[src/rtl/tetris_pkg.sv]
// Shared command codes and key-handling types for the keyboard-to-game path.
// The CMD_* codes are also decoded by GameControl.
package tetris_pkg;

  localparam logic [2:0] CMD_NONE  = 3'b000;
  localparam logic [2:0] CMD_DOWN  = 3'b100;
  localparam logic [2:0] CMD_LEFT  = 3'b101;
  localparam logic [2:0] CMD_RIGHT = 3'b110;
  localparam logic [2:0] CMD_UP    = 3'b111;

  typedef enum logic [1:0] {
    IDLE   = 2'd0,
    DELAY  = 2'd1,
    REPEAT = 2'd2
  } key_state_t;

  typedef enum logic [2:0] {
    KEY_NONE  = 3'd0,
    KEY_SPACE = 3'd1,
    KEY_DOWN  = 3'd2,
    KEY_LEFT  = 3'd3,
    KEY_RIGHT = 3'd4,
    KEY_UP    = 3'd5
  } key_id_t;

  // Fixed priority: space > down > left > right > up.
  function automatic key_id_t pick_key(input logic space, input logic down,
                                       input logic left, input logic right,
                                       input logic up);
    key_id_t k;
    if (space)      k = KEY_SPACE;
    else if (down)  k = KEY_DOWN;
    else if (left)  k = KEY_LEFT;
    else if (right) k = KEY_RIGHT;
    else if (up)    k = KEY_UP;
    else            k = KEY_NONE;
    return k;
  endfunction

  function automatic logic [2:0] key_cmd(input key_id_t k);
    logic [2:0] c;
    case (k)
      KEY_DOWN:  c = CMD_DOWN;
      KEY_LEFT:  c = CMD_LEFT;
      KEY_RIGHT: c = CMD_RIGHT;
      KEY_UP:    c = CMD_UP;
      default:   c = CMD_NONE;
    endcase
    return c;
  endfunction

  // Mask bit order is {up, right, left, down}.
  function automatic logic key_repeats(input key_id_t k, input logic [3:0] mask);
    logic r;
    case (k)
      KEY_DOWN:  r = mask[0];
      KEY_LEFT:  r = mask[1];
      KEY_RIGHT: r = mask[2];
      KEY_UP:    r = mask[3];
      default:   r = 1'b0;
    endcase
    return r;
  endfunction

endpackage

[src/rtl/key_repeat_timer.sv]
// Hold counter for key auto-repeat: first fire after DAS_CYCLES of hold,
// then every ARR_CYCLES. Saturates instead of wrapping.
module key_repeat_timer
  import tetris_pkg::*;
#(
  parameter int DAS_CYCLES = 25_000_000,
  parameter int ARR_CYCLES = 5_000_000,
  parameter int CNT_W      = 32
) (
  input  logic       clk,
  input  logic       clrn,
  input  logic       start,
  input  logic       hold,
  input  logic       repeat_en,
  input  key_state_t mode,
  output logic       fire
);

  // The press cycle itself counts as the first held cycle, hence the -1.
  localparam logic [CNT_W-1:0] DAS_LIM = CNT_W'(DAS_CYCLES - 1);
  localparam logic [CNT_W-1:0] ARR_LIM = CNT_W'(ARR_CYCLES - 1);

  logic [CNT_W-1:0] cnt;
  logic [CNT_W-1:0] limit;

  always_comb begin
    limit = (mode == REPEAT) ? ARR_LIM : DAS_LIM;
    fire  = hold && repeat_en && (mode != IDLE) && (cnt >= limit);
  end

  always_ff @(posedge clk or negedge clrn) begin
    if (!clrn) begin
      cnt <= '0;
    end else if (start || fire || !hold) begin
      cnt <= '0;
    end else if (cnt != '1) begin
      cnt <= cnt + CNT_W'(1);
    end
  end

endmodule

[src/rtl/key_command_gen.sv]
// Turns level key flags into one-shot game commands with auto-repeat, a one-entry
// valid/ready command buffer, and a stretched game reset plus LED toggle on space.
module key_command_gen
  import tetris_pkg::*;
#(
  parameter int         DAS_CYCLES  = 25_000_000,
  parameter int         ARR_CYCLES  = 5_000_000,
  parameter int         RST_CYCLES  = 4,
  parameter int         CNT_W       = 32,
  parameter logic [3:0] REPEAT_MASK = 4'b0111
) (
  input  logic       clk,
  input  logic       clrn,
  input  logic       left,
  input  logic       right,
  input  logic       down,
  input  logic       up,
  input  logic       space,
  input  logic       cmd_ready,
  output logic       cmd_valid,
  output logic [2:0] cmd,
  output logic       game_rst,
  output logic       led,
  output logic [1:0] dbg_state
);

  // Handshake: cmd is offered while cmd_valid=1 and is consumed on any cycle with
  // cmd_valid & cmd_ready; cmd stays stable until consumed and reads 000 when idle.

  localparam int RST_W = $clog2(RST_CYCLES + 1);

  key_state_t       state, state_nxt;
  key_id_t          act, prev_act;
  logic             space_rise, start, hold, fire, emit, repeat_en;
  logic [RST_W-1:0] rst_cnt;

  always_comb begin
    act        = pick_key(space, down, left, right, up);
    space_rise = (act == KEY_SPACE) && (prev_act != KEY_SPACE);
    start      = (act != prev_act) && (act != KEY_NONE) && (act != KEY_SPACE);
    hold       = (act == prev_act) && (act != KEY_NONE) && (act != KEY_SPACE) &&
                 (state != IDLE);
    repeat_en  = key_repeats(act, REPEAT_MASK);
    emit       = start || fire;
  end

  key_repeat_timer #(
    .DAS_CYCLES (DAS_CYCLES),
    .ARR_CYCLES (ARR_CYCLES),
    .CNT_W      (CNT_W)
  ) u_timer (
    .clk       (clk),
    .clrn      (clrn),
    .start     (start),
    .hold      (hold),
    .repeat_en (repeat_en),
    .mode      (state),
    .fire      (fire)
  );

  always_comb begin
    state_nxt = state;
    if ((act == KEY_NONE) || (act == KEY_SPACE)) begin
      state_nxt = IDLE;
    end else if (start) begin
      state_nxt = DELAY;
    end else if (fire && (state == DELAY)) begin
      state_nxt = REPEAT;
    end
  end

  always_ff @(posedge clk or negedge clrn) begin
    if (!clrn) begin
      state    <= IDLE;
      prev_act <= KEY_NONE;
    end else begin
      state    <= state_nxt;
      prev_act <= act;
    end
  end

  // Emits arriving while a command is still waiting are dropped, not queued.
  always_ff @(posedge clk or negedge clrn) begin
    if (!clrn) begin
      cmd_valid <= 1'b0;
      cmd       <= CMD_NONE;
    end else if (space_rise) begin
      cmd_valid <= 1'b0;
      cmd       <= CMD_NONE;
    end else if (emit && (!cmd_valid || cmd_ready)) begin
      cmd_valid <= 1'b1;
      cmd       <= key_cmd(act);
    end else if (cmd_valid && cmd_ready) begin
      cmd_valid <= 1'b0;
      cmd       <= CMD_NONE;
    end
  end

  // A new space edge reloads the stretcher, restarting any pulse in progress.
  always_ff @(posedge clk or negedge clrn) begin
    if (!clrn) begin
      rst_cnt <= '0;
      led     <= 1'b0;
    end else if (space_rise) begin
      rst_cnt <= RST_W'(RST_CYCLES);
      led     <= ~led;
    end else if (rst_cnt != '0) begin
      rst_cnt <= rst_cnt - RST_W'(1);
    end
  end

  assign game_rst  = (rst_cnt != '0);
  assign dbg_state = state;

endmodule

[config.mk]
export PLATFORM = ihp-sg13g2
export DESIGN_NAME = key_command_gen
export DESIGN_NICKNAME = d
export VERILOG_FILES = /design/src/rtl/tetris_pkg.sv /design/src/rtl/key_repeat_timer.sv /design/src/rtl/key_command_gen.sv
export SDC_FILE = /design/constraint.sdc
export NUM_CORES = 1
export LEC_CHECK = 0
export BUFFER_PORTS_ARGS = -buffer_cell sg13g2_buf_2
export CAP_MARGIN = 25
export CORE_ASPECT_RATIO = 1.75
export CORE_MARGIN = 20
export CORE_UTILIZATION = 50
export CTS_CLUSTER_SIZE = 6
export DETAILED_ROUTE_END_ITERATION = 12
export PLACE_DENSITY = 0.82
export SLEW_MARGIN = 40
export SYNTH_ARGS = -nofsm -noshare
export SYNTH_HDL_FRONTEND = slang
export SYNTH_SLANG_ARGS = --single-unit
[constraint.sdc]
create_clock -name clk -period 1.44 [get_ports clk]
set_clock_uncertainty 0.1 [all_clocks]
set_input_delay 0.144 -clock clk [delete_from_list [all_inputs] [get_ports clk]]
set_output_delay 0.144 -clock clk [all_outputs]
set_load 0.005 [all_outputs]
==> results by group, run 1 <==
Run status
  • Status: finished, violations left
  • Failing checks: negative setup slack

GRT
  • Vias in the first global route: between 2000 and 2500
  • Antenna violations before repair: 0
  • Largest net degree at the start of global routing: 9
  • First-pass GRT wire length: around 15000 um
  • Gr ovfl total: 0
  • GR Util All Layers: 0.0732

CTS
  • CTS tree: done
  • Clk sinks: between 40 and 50
  • Clk slew on worst S/H paths: 0.05 ns
  • TritonCTS Buffers: 9
  • H-tree depth: 3
  • Skew-Pair Late Insertion Delay: approximately 0.23 ns
  • CTS max path bufs: 2
  • Root Buffer: buf_4

Floorplanning
  • Die height: about 170 um
  • Starting Density: 0.524
  • Tap Cells: 0
  • Row cnt: 33
  • Die ar.: 19300 sq um
  • Core area: between 9000 and 10000 sq um
  • Die Wd: between 100 and 150 um
  • IO Count: 16

STA
  • Hold slack: between 0.02 and 0.03 ns
  • Final hold vios: 0
  • Worst slew pin tran: roughly 0.24 ns
  • Fin. max-slew vios: 0
  • Fmax: ~640 MHz
  • Final setup fails: 37
  • RSZ-0062 raised after global routing: yes
  • Fin crit share: 1.08
  • Final Critical Period: roughly 1.6 ns
  • Setup ws final: -0.111 ns
  • Slew margin rel.: 0.904
  • Max-fanout violation count: 0
  • Fin Setup TNS: -2.32 ns

Routing
  • Drt initial violations: approximately 260
  • Drt wl/cell: 25.6 um
  • WL final: between 10000 and 15000 um
  • Drt drc: 0
  • Wire length on Metal4: 1440 um
  • DRT Pass-1 Iters: 4
  • DRT antenna net count: 0
  • Wl on Metal2: between 5000 and 6000 um
  • Via density: 6.73
  • Metal3 routed WL: about 3300 um
  • Via count: between 2000 and 3000

Placed design
  • Placed Cells: 374
  • Detailed Place HPWL: about 7300 um
  • I/O Buffers: 15
  • GPL Wtd Cong: between 0.4 and 0.5

Finish
  • Final Non-Filler Cells: 413
  • Nets@finish: 417
  • Most common cell after layout, fill and taps aside: buf_1
  • Fillers: a little under 400
  • Synth-to-layout area growth: 29.7%
  • Ant. Diodes: 0
  • Share of layout cells above drive strength 1: 0.249
  • Commonest cells after routing, fill and taps aside: buf_1 (63), dfrbpq_1 (41), nor2_1 (33)

Power and ir drop
  • Pleak: 234 nW
  • Tot Pwr: ~0.0025 W
  • Max VDD drop: between 3 and 4 mV
  • PD cells: roughly 400 nW/um^2

Yosys
  • Sequential area share after synthesis: 0.449
  • Yosys warning total: 1
  • Synth Net Count: ~310
  • Ys flop type: dfrbpq_1
  • Post-Syn Instances: ~300
  • Syn Area/Cell: about 16 sq um
  • FF+latch count, synth: between 40 and 50
  • Synth cell types: 31
  • Syn Std Cell Area: between 4000 and 5000 sq um

Setup path
  • Worst r2r path cells: 11
  • R2r setup slk: -0.11 ns
  • Cell Chain, Critical Path: nor2b_2 > buf_2 > buf_1 > o21ai_1 > a221oi_1 > nor2_1 > a21oi_2 > buf_8 > buf_16 > buf_16 > nor3_2
  • CP max FO: 5
  • WS Path Type: reg2reg
  • Critical Path Sink Type: flop
  • Crit path arrival time: between 1.5 and 2 ns
  • RR Startpoint: dbg_state[1]
  • Max incr delay on CP: between 0.2 and 0.25 ns
  • Worst EP required: 1.46 ns
  • CP startpoint kind: flop
  • Max stage delay cell, worst path: a221oi_1
  • Reg2Reg Capture Point: u_timer.cnt[4]
  • Worst path most repeated cell: buf_16

Flow run
  • Max_cap viols: 0

Hold path
  • Hold Crit Class: in2async
[per-stage QoR]
stage               utilization  cell area [sq um]  setup slack (ns)
floorplan                     -               4840           -0.0747
global placement          0.592               5430           -0.0703
detailed placement        0.592               5430           -0.0711
CTS                       0.633               5800           -0.0638
global route              0.679               6220            -0.168
finish                    0.679               6220            -0.111
[logic make-up (layout without fill, tap and decap cells)]
family / count (synthesis) / count (layout) / share of synthesized area
and+or+nand+nor: 164 / 164 / 0.344
AOI/OAI and AO/OA: 50 / 50 / 0.107
DFF: 44 / 44 / 0.449
buffers and inverters: 31 / 139 / 0.0492
xor gates and xnor gates: 12 / 12 / 0.0363
muxes: 4 / 4 / 0.0151
[state kept, by name, summed over array words and instances (netlist names)]
register	count
u_timer.cnt	32
prev_act	3
rst_cnt	3
cmd	2
dbg_state	2
cmd_valid	1
led	1
[area by class of cell]
type                            instances  area, sq um  area share
Multi-Input combinational cell        230         2560       0.411
Sequential cell                        44         2160       0.347
Timing Repair Buffer                  107         1240       0.200
Clock buffer                           11          145      0.0233
Inverter                               17         92.5      0.0149
Clock inverter                          4         21.8     0.00350
[repair_timing]
action	CTS	global route
pin swaps	15	33
setup buffers	13	13
cloned	0	0
setup endpoints to repair	32	37
hold buffers	0	0
gates resized for setup	17	36
[cells in the mapped netlist (3+ instances only)]
| library cell | n | area [sq um] |
|---|---|---|
| dfrbpq_1 | 44 | 2160 |
| nor2_1 | 35 | 254 |
| a21oi_1 | 23 | 209 |
| nor3_2 | 22 | 359 |
| inv_1 | 17 | 92.5 |
| nor3_1 | 16 | 145 |
| nand2_1 | 15 | 109 |
| nand2b_1 | 13 | 118 |
| nand4_1 | 13 | 142 |
| o21ai_1 | 12 | 109 |
| nand3_1 | 9 | 81.6 |
| xnor2_1 | 9 | 131 |
| and2_1 | 8 | 72.6 |
| nor2b_1 | 8 | 72.6 |
| buf_1 | 7 | 50.8 |
| nor4_1 | 7 | 76.2 |
| a21o_1 | 5 | 63.5 |
| a221oi_1 | 5 | 72.6 |
| buf_2 | 5 | 45.4 |
| or2_1 | 5 | 45.4 |
| or4_1 | 5 | 72.6 |
| a22oi_1 | 4 | 43.4 |
| mux2_1 | 4 | 72.6 |
| and3_1 | 3 | 38.1 |
| xor2_1 | 3 | 43.5 |
[layer usage]
layer | up-vias | share of wire | track usage
Metal5 | - | 0.00038 | 0
Metal3 | 215 | 0.31 | 0.0795
Metal1 | 1321 | - | -
Metal4 | 2 | 0.14 | 0.00711
Metal2 | 1242 | 0.55 | 0.224
[power breakdown]
| part | switching [W] | internal [W] |
|---|---|---|
| registers | 0.0000322 | 0.00174 |
| clock network | 0.000283 | 0.000254 |
| logic | 0.000127 | 0.000107 |
| total | 0.000442 | 0.00210 |
[worst max-delay path: cells and delay by family, from the launching register on]
family / cells / cell delay (ns)
AO/OA/AOI/OAI: 3 / 0.38
buffers and inverters: 5 / 0.49
flip-flops: 1 / 0.19
AND/OR/NAND/NOR: 3 / 0.27
[worst max-delay path by stage]
stage,startpoint,to,slack (ns)
2_1_floorplan,u_timer.cnt[11],u_timer.cnt[19],-0.07
3_3_place_gp,u_timer.cnt[26],u_timer.cnt[28],-0.07
3_5_place_dp,dbg_state[1],u_timer.cnt[28],-0.07
4_1_cts,dbg_state[1],dbg_state[1],-0.06
5_1_grt,dbg_state[1],u_timer.cnt[6],-0.17
6_report,dbg_state[1],u_timer.cnt[4],-0.11
(Power assumes the default switching activity.)
==> run 2, diff against run 1 <==
Settings changed: CORE_UTILIZATION 50 to 45, PLACE_DENSITY 0.82 to 0.76.
==> results by group, run 2 (synthesis gave the netlist of run 1 again) <==
Routing
  • Via count: 2754 (was 2780)
  • Drt wl/cell: 24.1 um (was 25.6 um)
  • Drt drc: 0 (unchanged)
  • WL final: 10300 um (was 10600 um)
  • Via density: 6.43 (was 6.73)
  • Drt initial violations: 206 (was 262)
  • DRT Pass-1 Iters: 4 (unchanged)
  • DRT antenna net count: 0 (unchanged)

Power and ir drop
  • Pleak: 294 nW (was 234 nW)
  • PD cells: 403 nW/um^2 (was 409 nW/um^2)
  • Comb power frac: 0.090 (was 0.092)
  • P_int: 0.00211 W (was 0.00210 W)
  • Clk network pwr share: 0.219 (was 0.211)
  • Max VDD drop: 3.06 mV (was 3.98 mV)
  • Sequential share of power: 0.692 (was 0.697)
  • Switch share: 0.177 (was 0.174)
  • NetSw: 0.000455 W (was 0.000442 W)

Placed design
  • GPL Wtd Cong: 0.493 (was 0.453)
  • Detailed Place HPWL: 6920 um (was 7310 um)
  • I/O Buffers: 15 (unchanged)

CTS
  • H-tree depth: 3 (unchanged)
  • Clk sinks: 44 (unchanged)
  • CTS hold repair buffers: 0 (unchanged)
  • CTS max path bufs: 2 (unchanged)
  • Skew-Pair Late Insertion Delay: 0.24 ns (was 0.23 ns)
  • CTS tree: done (unchanged)
  • Root Buffer: buf_4 (unchanged)
  • Clk slew on worst S/H paths: 0.05 ns (about the same)
  • TritonCTS Buffers: 9 (unchanged)

STA
  • Setup ws final: -0.0739 ns (was -0.111 ns)
  • Fin crit share: 1.05 (was 1.08)
  • Slew margin rel.: 0.910 (was 0.904)
  • Max-fanout violation count: 0 (unchanged)
  • Final setup fails: 31 (was 37)
  • Fmax: 661 MHz (was 645 MHz)
  • Final hold vios: 0 (unchanged)
  • Final Critical Period: 1.51 ns (was 1.55 ns)
  • Hold slack: 0.0487 ns (was 0.0297 ns)
  • RSZ-0062 raised after global routing: yes (unchanged)
  • Fin. max-slew vios: 0 (unchanged)
  • Worst slew pin tran: 0.226 ns (was 0.241 ns)

Finish
  • Reg with most FFs: u_timer.cnt (unchanged)
  • Largest regs: u_timer.cnt x32, prev_act x3, rst_cnt x3 (unchanged)
  • Nets@finish: 431 (was 417)
  • FF/Latch Area: 2170 sq um (was 2160 sq um)
  • Ant. Diodes: 0 (unchanged)
  • Synth-to-layout area growth: 32.9% (was 29.7%)
  • Most common cell after layout, fill and taps aside: buf_1 (unchanged)
  • Commonest cells after routing, fill and taps aside: buf_1 (74), dfrbpq_1 (36), nor2_1 (31), nor3_2 (31), buf_2 (31) (was buf_1 (63), dfrbpq_1 (41), nor2_1 (33))
  • Largest register FFs: 32 (unchanged)
  • Footprint of the multi-input gates: 2590 sq um (was 2560 sq um)
  • Share of layout cells above drive strength 1: 0.280 (was 0.249)
  • Fillers: 497 (was 393)
  • Final cell utilization of the core: 0.620 (was 0.679)

GRT
  • Antenna violations before repair: 0 (unchanged)
  • Vias in the first global route: 2338 (was 2429)
  • Gr ovfl total: 0 (unchanged)
  • GR Util All Layers: 0.0615 (was 0.0732)
  • Largest net degree at the start of global routing: 9 (unchanged)
  • First-pass GRT wire length: 14200 um (was 15400 um)

Run status
  • Status: finished, violations left (unchanged)
  • Failing checks: negative setup slack (unchanged)

Floorplanning
  • Starting Density: 0.466 (was 0.524)
  • Die ar.: 20900 sq um (was 19300 sq um)
  • Die Wd: 118 um (was 114 um)
  • Die height: 177 um (was 170 um)
  • Row cnt: 35 (was 33)
  • IO Count: 16 (unchanged)
  • Tap Cells: 0 (unchanged)
  • Core area: 10300 sq um (was 9160 sq um)

Hold path
  • Hold Crit Class: in2async (unchanged)

Setup path
  • CP max FO: 4 (was 5)
  • Critical Path Sink Type: flop (unchanged)
  • WS Path Type: reg2reg (unchanged)
  • Crit path arrival time: 1.52 ns (was 1.57 ns)
  • CP startpoint kind: flop (unchanged)
  • Worst EP required: 1.45 ns (was 1.46 ns)

Flow run
  • Max_cap viols: 0 (unchanged)
run 2: changes by cell type in the layout (fill, tap and decap cells not counted), moves of 2 or more:
| cell | delta |
|---|---|
| nand2_2 | +2 |
| a21oi_2 | +4 |
| nor2_2 | +2 |
| nor2_1 | -2 |
| a21oi_1 | -4 |
| nand2_1 | -2 |
| buf_4 | -3 |
| buf_1 | +11 |
| buf_2 | +5 |
| buf_8 | +3 |
| dfrbpq_2 | +5 |
| dfrbpq_1 | -5 |
run 2: path summary, 6_finish.rpt:
path                                  from               to  slack, ns  cells past startpoint
hold / removal                        clrn  u_timer.cnt[25]       0.05                      1
setup reg to reg           u_timer.cnt[11]  u_timer.cnt[24]      -0.07                      8
setup / recovery           u_timer.cnt[11]  u_timer.cnt[24]      -0.07                      8
min in group clk                        up      prev_act[0]       0.05                      3
max in group asynchronous             clrn   u_timer.cnt[2]       0.75                      3
hold reg to reg                 rst_cnt[0]       rst_cnt[0]       0.20                      1
run 2: layer usage:
metal,wire [um],GRT usage
Metal2,6040,0.192
Metal3,3360,0.0688
Metal4,926,0.00252
Metal5,0,0
run 2: through the flow:
stage / instances / TNS [ns] / instance area (sq um) / setup slack, ns / power [W]
floorplan: 305 / -1.46 / 4840 / -0.0747 / 0.00191
finish: 428 / -1.06 / 6380 / -0.0739 / 0.00257
global route: 428 / -5.07 / 6380 / -0.177 / 0.00265
global placement: 383 / -0.313 / 5450 / -0.0299 / 0.00201
CTS: 401 / -0.0179 / 5670 / -0.00688 / 0.00256
detailed placement: 383 / -1.20 / 5450 / -0.0592 / 0.00202
run 2: what timing repair did:
action                                  in CTS  in global routing
resized for setup                            6                 64
pin swaps                                    6                 50
endpoints found under the setup margin      37                 37
setup buffers                                3                 27
run 2: worst max-delay path, cell delays in order (launching register included):
cell,delay (ns)
dfrbpq_2,0.20
nand3_1,0.19
nor3_2,0.17
buf_2,0.13
buf_2,0.10
nand4_1,0.22
xnor2_1,0.15
nor2_2,0.05
nor3_2,0.09
run 2: final cells by class:
type	instances	share of cell area
timing repair buffer	121	0.211
multi-input combinational	230	0.407
clock inverter	4	0.00341
inverter	17	0.0145
sequential	44	0.340
clock buffer	12	0.0239
run 2: power by group through the flow:
| stage | Sequential [W] | Clock (W) | Combinational (W) |
|---|---|---|---|
| 6_report | 0.00178 | 0.000562 | 0.000230 |
| 5_1_grt | 0.00178 | 0.000617 | 0.000256 |
| 4_1_cts | 0.00178 | 0.000563 | 0.000223 |
| 2_1_floorplan | 0.00179 | 0 | 0.000111 |
| 3_3_place_gp | 0.00179 | 0 | 0.000214 |
| 3_5_place_dp | 0.00180 | 0 | 0.000218 |
==> run 3, diff against run 2 <==
--- a/config.mk
+++ b/config.mk
@@ -7,2 +7,3 @@
 export LEC_CHECK = 0
+export ABC_AREA = 1
 export BUFFER_PORTS_ARGS = -buffer_cell sg13g2_buf_2
@@ -14,3 +15,3 @@
 export DETAILED_ROUTE_END_ITERATION = 12
-export PLACE_DENSITY = 0.76
+export PLACE_DENSITY = 0.77
 export SLEW_MARGIN = 40
==> constraint.sdc (replaced) <==
create_clock -name clk -period 1.44 [get_ports clk]
set_clock_uncertainty 0.1 [all_clocks]
set_input_delay 0.216 -clock clk [delete_from_list [all_inputs] [get_ports clk]]
set_output_delay 0.216 -clock clk [all_outputs]
set_load 0.005 [all_outputs]
==> results by group, run 3 <==
Routing
  • DRT antenna net count: 0 (unchanged)
  • Drt initial violations: 246 (was 206)
  • Via count: 2818 (was 2754)
  • WL final: 12200 um (was 10300 um)
  • Drt drc: 0 (unchanged)
  • Via density: 6.02 (was 6.43)
  • Drt wl/cell: 26.0 um (was 24.1 um)
  • DRT Pass-1 Iters: 5 (was 4)

Finish
  • FF/Latch Area: 2160 sq um (was 2170 sq um)
  • Nets@finish: 474 (was 431)
  • Most common cell after layout, fill and taps aside: buf_1 (unchanged)
  • Footprint of the multi-input gates: 1950 sq um (was 2590 sq um)
  • Synth-to-layout area growth: 49.8% (was 32.9%)
  • Fillers: 348 (was 497)
  • Largest regs: u_timer.cnt x32, prev_act x3, rst_cnt x3 (unchanged)
  • Final Non-Filler Cells: 468 (was 428)
  • Share of layout cells above drive strength 1: 0.246 (was 0.280)
  • Largest register FFs: 32 (unchanged)
  • Reg with most FFs: u_timer.cnt (unchanged)
  • Ant. Diodes: 0 (unchanged)
  • Design area: 6190 sq um (was 6380 sq um)
  • Commonest cells after routing, fill and taps aside: buf_1 (154), inv_1 (42), dfrbpq_1 (41) (was buf_1 (74), dfrbpq_1 (36), nor2_1 (31), nor3_2 (31), buf_2 (31))

GRT
  • First-pass GRT wire length: 17400 um (was 14200 um)
  • Largest net degree at the start of global routing: 9 (unchanged)
  • Antenna violations before repair: 0 (unchanged)
  • Gr ovfl total: 0 (unchanged)
  • GR Util All Layers: 0.0854 (was 0.0615)
  • Vias in the first global route: 2634 (was 2338)

CTS
  • TritonCTS Buffers: 9 (unchanged)
  • Clk sinks: 44 (unchanged)
  • CTS hold repair buffers: 0 (unchanged)
  • CTS tree: done (unchanged)
  • CTS max path bufs: 2 (unchanged)
  • H-tree depth: 3 (unchanged)
  • Clk slew on worst S/H paths: 0.05 ns (about the same)
  • Skew-Pair Late Insertion Delay: 0.24 ns (about the same)
  • Root Buffer: buf_4 (unchanged)

Setup path
  • Max incr delay on CP: 0.21 ns (was 0.22 ns)
  • CP startpoint: u_timer.cnt[0] (was u_timer.cnt[11])
  • Worst path most repeated cell: buf_1
  • RR Startpoint: u_timer.cnt[0] (was u_timer.cnt[11])
  • Crit path arrival time: 2.46 ns (was 1.52 ns)
  • CP endpoint: u_timer.cnt[4] (was u_timer.cnt[24])
  • R2r setup slk: -1.00 ns (was -0.07 ns)
  • Max stage delay cell, worst path: dfrbpq_2 (was nand4_1)
  • CP max FO: 3 (was 4)
  • Reg2Reg Capture Point: u_timer.cnt[4] (was u_timer.cnt[24])
  • Worst EP required: 1.46 ns (was 1.45 ns)
  • Worst r2r path cells: 26 (was 8)
  • CP startpoint kind: flop (unchanged)
  • WS Path Type: reg2reg (unchanged)
  • Critical Path Sink Type: flop (unchanged)

Yosys
  • Most common cell in the netlist: dfrbpq_1 (unchanged)
  • Sequential area share after synthesis: 0.522 (was 0.449)
  • Yosys warning total: 1 (unchanged)
  • Post-Syn Instances: 265 (was 305)
  • Synth Net Count: 273 (was 313)
  • Syn Area/Cell: 15.6 sq um (was 15.7 sq um)
  • Synth area leaders: dfrbpq_1 (52%), a21oi_1 (9.0%), xnor2_1 (7.4%), nand2_1 (7.2%), inv_1 (5.1%) (was dfrbpq_1 (45%), nor3_2 (7.5%), nor2_1 (5.3%), a21oi_1 (4.3%), nor3_1 (3.0%))
  • Syn Std Cell Area: 4130 sq um (was 4800 sq um)
  • Cell taking the most area after synthesis: dfrbpq_1 (unchanged)
  • Ys flop type: dfrbpq_1 (unchanged)
  • FF+latch count, synth: 44 (unchanged)
  • Synth cell types: 20 (was 31)
  • Top-area cell type share of the netlist area: 0.522 (was 0.449)
  • Commonest cells post-synth: dfrbpq_1 (44), a21oi_1 (41), nand2_1 (41) (was dfrbpq_1 (44), nor2_1 (35), a21oi_1 (23))

Placed design
  • Detailed Place HPWL: 5740 um (was 6920 um)
  • GPL Wtd Cong: 0.465 (was 0.493)
  • Placed Cells: 361 (was 383)
  • I/O Buffers: 15 (unchanged)
  • Dpl cell area: 5090 sq um (was 5450 sq um)
  • Pre-CTS setup slack: -0.673 ns (was -0.0592 ns)

STA
  • RSZ-0062 raised after global routing: yes (unchanged)
  • Final hold vios: 0 (unchanged)
  • Fin. max-slew vios: 0 (unchanged)
  • Fmax: 409 MHz (was 661 MHz)
  • Fin crit share: 1.70 (was 1.05)
  • Final setup fails: 37 (was 31)
  • Max-fanout violation count: 0 (unchanged)
  • Slew margin rel.: 0.903 (was 0.910)
  • Setup ws final: -1.00 ns (was -0.0739 ns)
  • Final Critical Period: 2.44 ns (was 1.51 ns)
  • Worst slew pin tran: 0.244 ns (was 0.226 ns)

Floorplanning
  • Die ar.: 18800 sq um (was 20900 sq um)
  • Starting Density: 0.475 (was 0.466)
  • Row cnt: 32 (was 35)
  • Die Wd: 112 um (was 118 um)
  • Tap Cells: 0 (unchanged)
  • Core area: 8710 sq um (was 10300 sq um)
  • Die height: 167 um (was 177 um)
  • IO Count: 16 (unchanged)

Hold path
  • Hold Crit Class: in2reg (was in2async)

Run status
  • Failing checks: negative setup slack (unchanged)
  • Status: finished, violations left (unchanged)

Power and ir drop
  • PD cells: 403 nW/um^2 (about the same)
  • NetSw: 0.000434 W (was 0.000455 W)
  • Comb power frac: 0.082 (was 0.090)
  • Clk network pwr share: 0.211 (was 0.219)
  • P_int: 0.00206 W (was 0.00211 W)
  • Pleak: 210 nW (was 294 nW)
  • Sequential share of power: 0.707 (was 0.692)
  • Max VDD drop: 4.97 mV (was 3.06 mV)
  • Switch share: 0.174 (was 0.177)

Flow run
  • Max_cap viols: 0 (unchanged)
==> run 3: cell count changes after synthesis, sizes merged, moves of 6 or more <==
cell,change
nand2b,-8
nor3,-25
buf,-8
nor4,-7
a21oi,+18
xnor2,+12
nor2b,-6
inv,+22
and2,-6
nand2,+26
nor2,-24
==> run 3: through the flow <==
step	hold WS [ns]	util	setup TNS [ns]	total power, W
global route	0.106	0.711	-38.29	0.00257
detailed placement	0.168	0.585	-22.15	0.00197
floorplan	0.144	-	-24.27	0.00187
finish	0.107	0.711	-33.49	0.00250
global placement	0.159	0.585	-18.81	0.00197
CTS	0.0975	0.688	-20.97	0.00247
==> run 3: repair_timing <==
action,4_1_cts,5_1_grt
setup buffers,95,12
setup endpoints to repair,37,37
pin swaps,6,17
gates cloned,0,0
gates resized for setup,18,28
==> run 3: cell type report <==
class                      count  area share
clock buffer                   9      0.0211
clock inverter                 4     0.00352
inverter                      39      0.0346
multi-input combinational    176       0.315
sequential                    44       0.349
timing repair buffer         196       0.277
==> run 3: per-layer routing <==
layer | part of all wire | routed length [um] | track usage
Metal2 | 0.52 | 6380 | 0.251
Metal3 | 0.30 | 3650 | 0.0889
Metal4 | 0.17 | 2110 | 0.0241
Metal5 | 0.0027 | 33 | 0
==> run 3: power groups by stage <==
stage          registers [W]  clock network [W]  logic (W)
3_5_place_dp         0.00179                  0   0.000190
4_1_cts              0.00176           0.000516   0.000191
5_1_grt              0.00177           0.000573   0.000228
6_report             0.00177           0.000527   0.000204
3_3_place_gp         0.00178                  0   0.000184
2_1_floorplan        0.00178                  0  0.0000865
==> run 3: kinds of logic (layout without fill, tap and decap cells) <==
family / Yosys count / after routing / synth area share
and+or+nand+nor: 96 / 96 / 0.207
AOI/OAI and AO/OA: 59 / 59 / 0.132
buffers and inverters: 45 / 248 / 0.0658
DFF: 44 / 44 / 0.522
xor gates and xnor gates: 21 / 21 / 0.0737
==> run 3: worst min-delay path by stage <==
| stage | start | endpoint | slack [ns] | depth (start not counted) |
|---|---|---|---|---|
| floorplan | rst_cnt[0] | rst_cnt[0] | 0.14 | 1 |
| global placement | rst_cnt[0] | rst_cnt[0] | 0.16 | 1 |
| detailed placement | rst_cnt[0] | rst_cnt[0] | 0.17 | 1 |
| CTS | space | prev_act[1] | 0.1 | 3 |
| global route | clrn | prev_act[0] | 0.11 | 1 |
| finish | space | prev_act[1] | 0.11 | 3 |
==> run 3: critical path, delay by kind of cell, from the launching register on <==
kind            cells  cell delay, ns
xor+xnor            1            0.12
simple gates        2            0.23
buf+inv            22            1.57
flops               1            0.21
compound gates      1            0.09
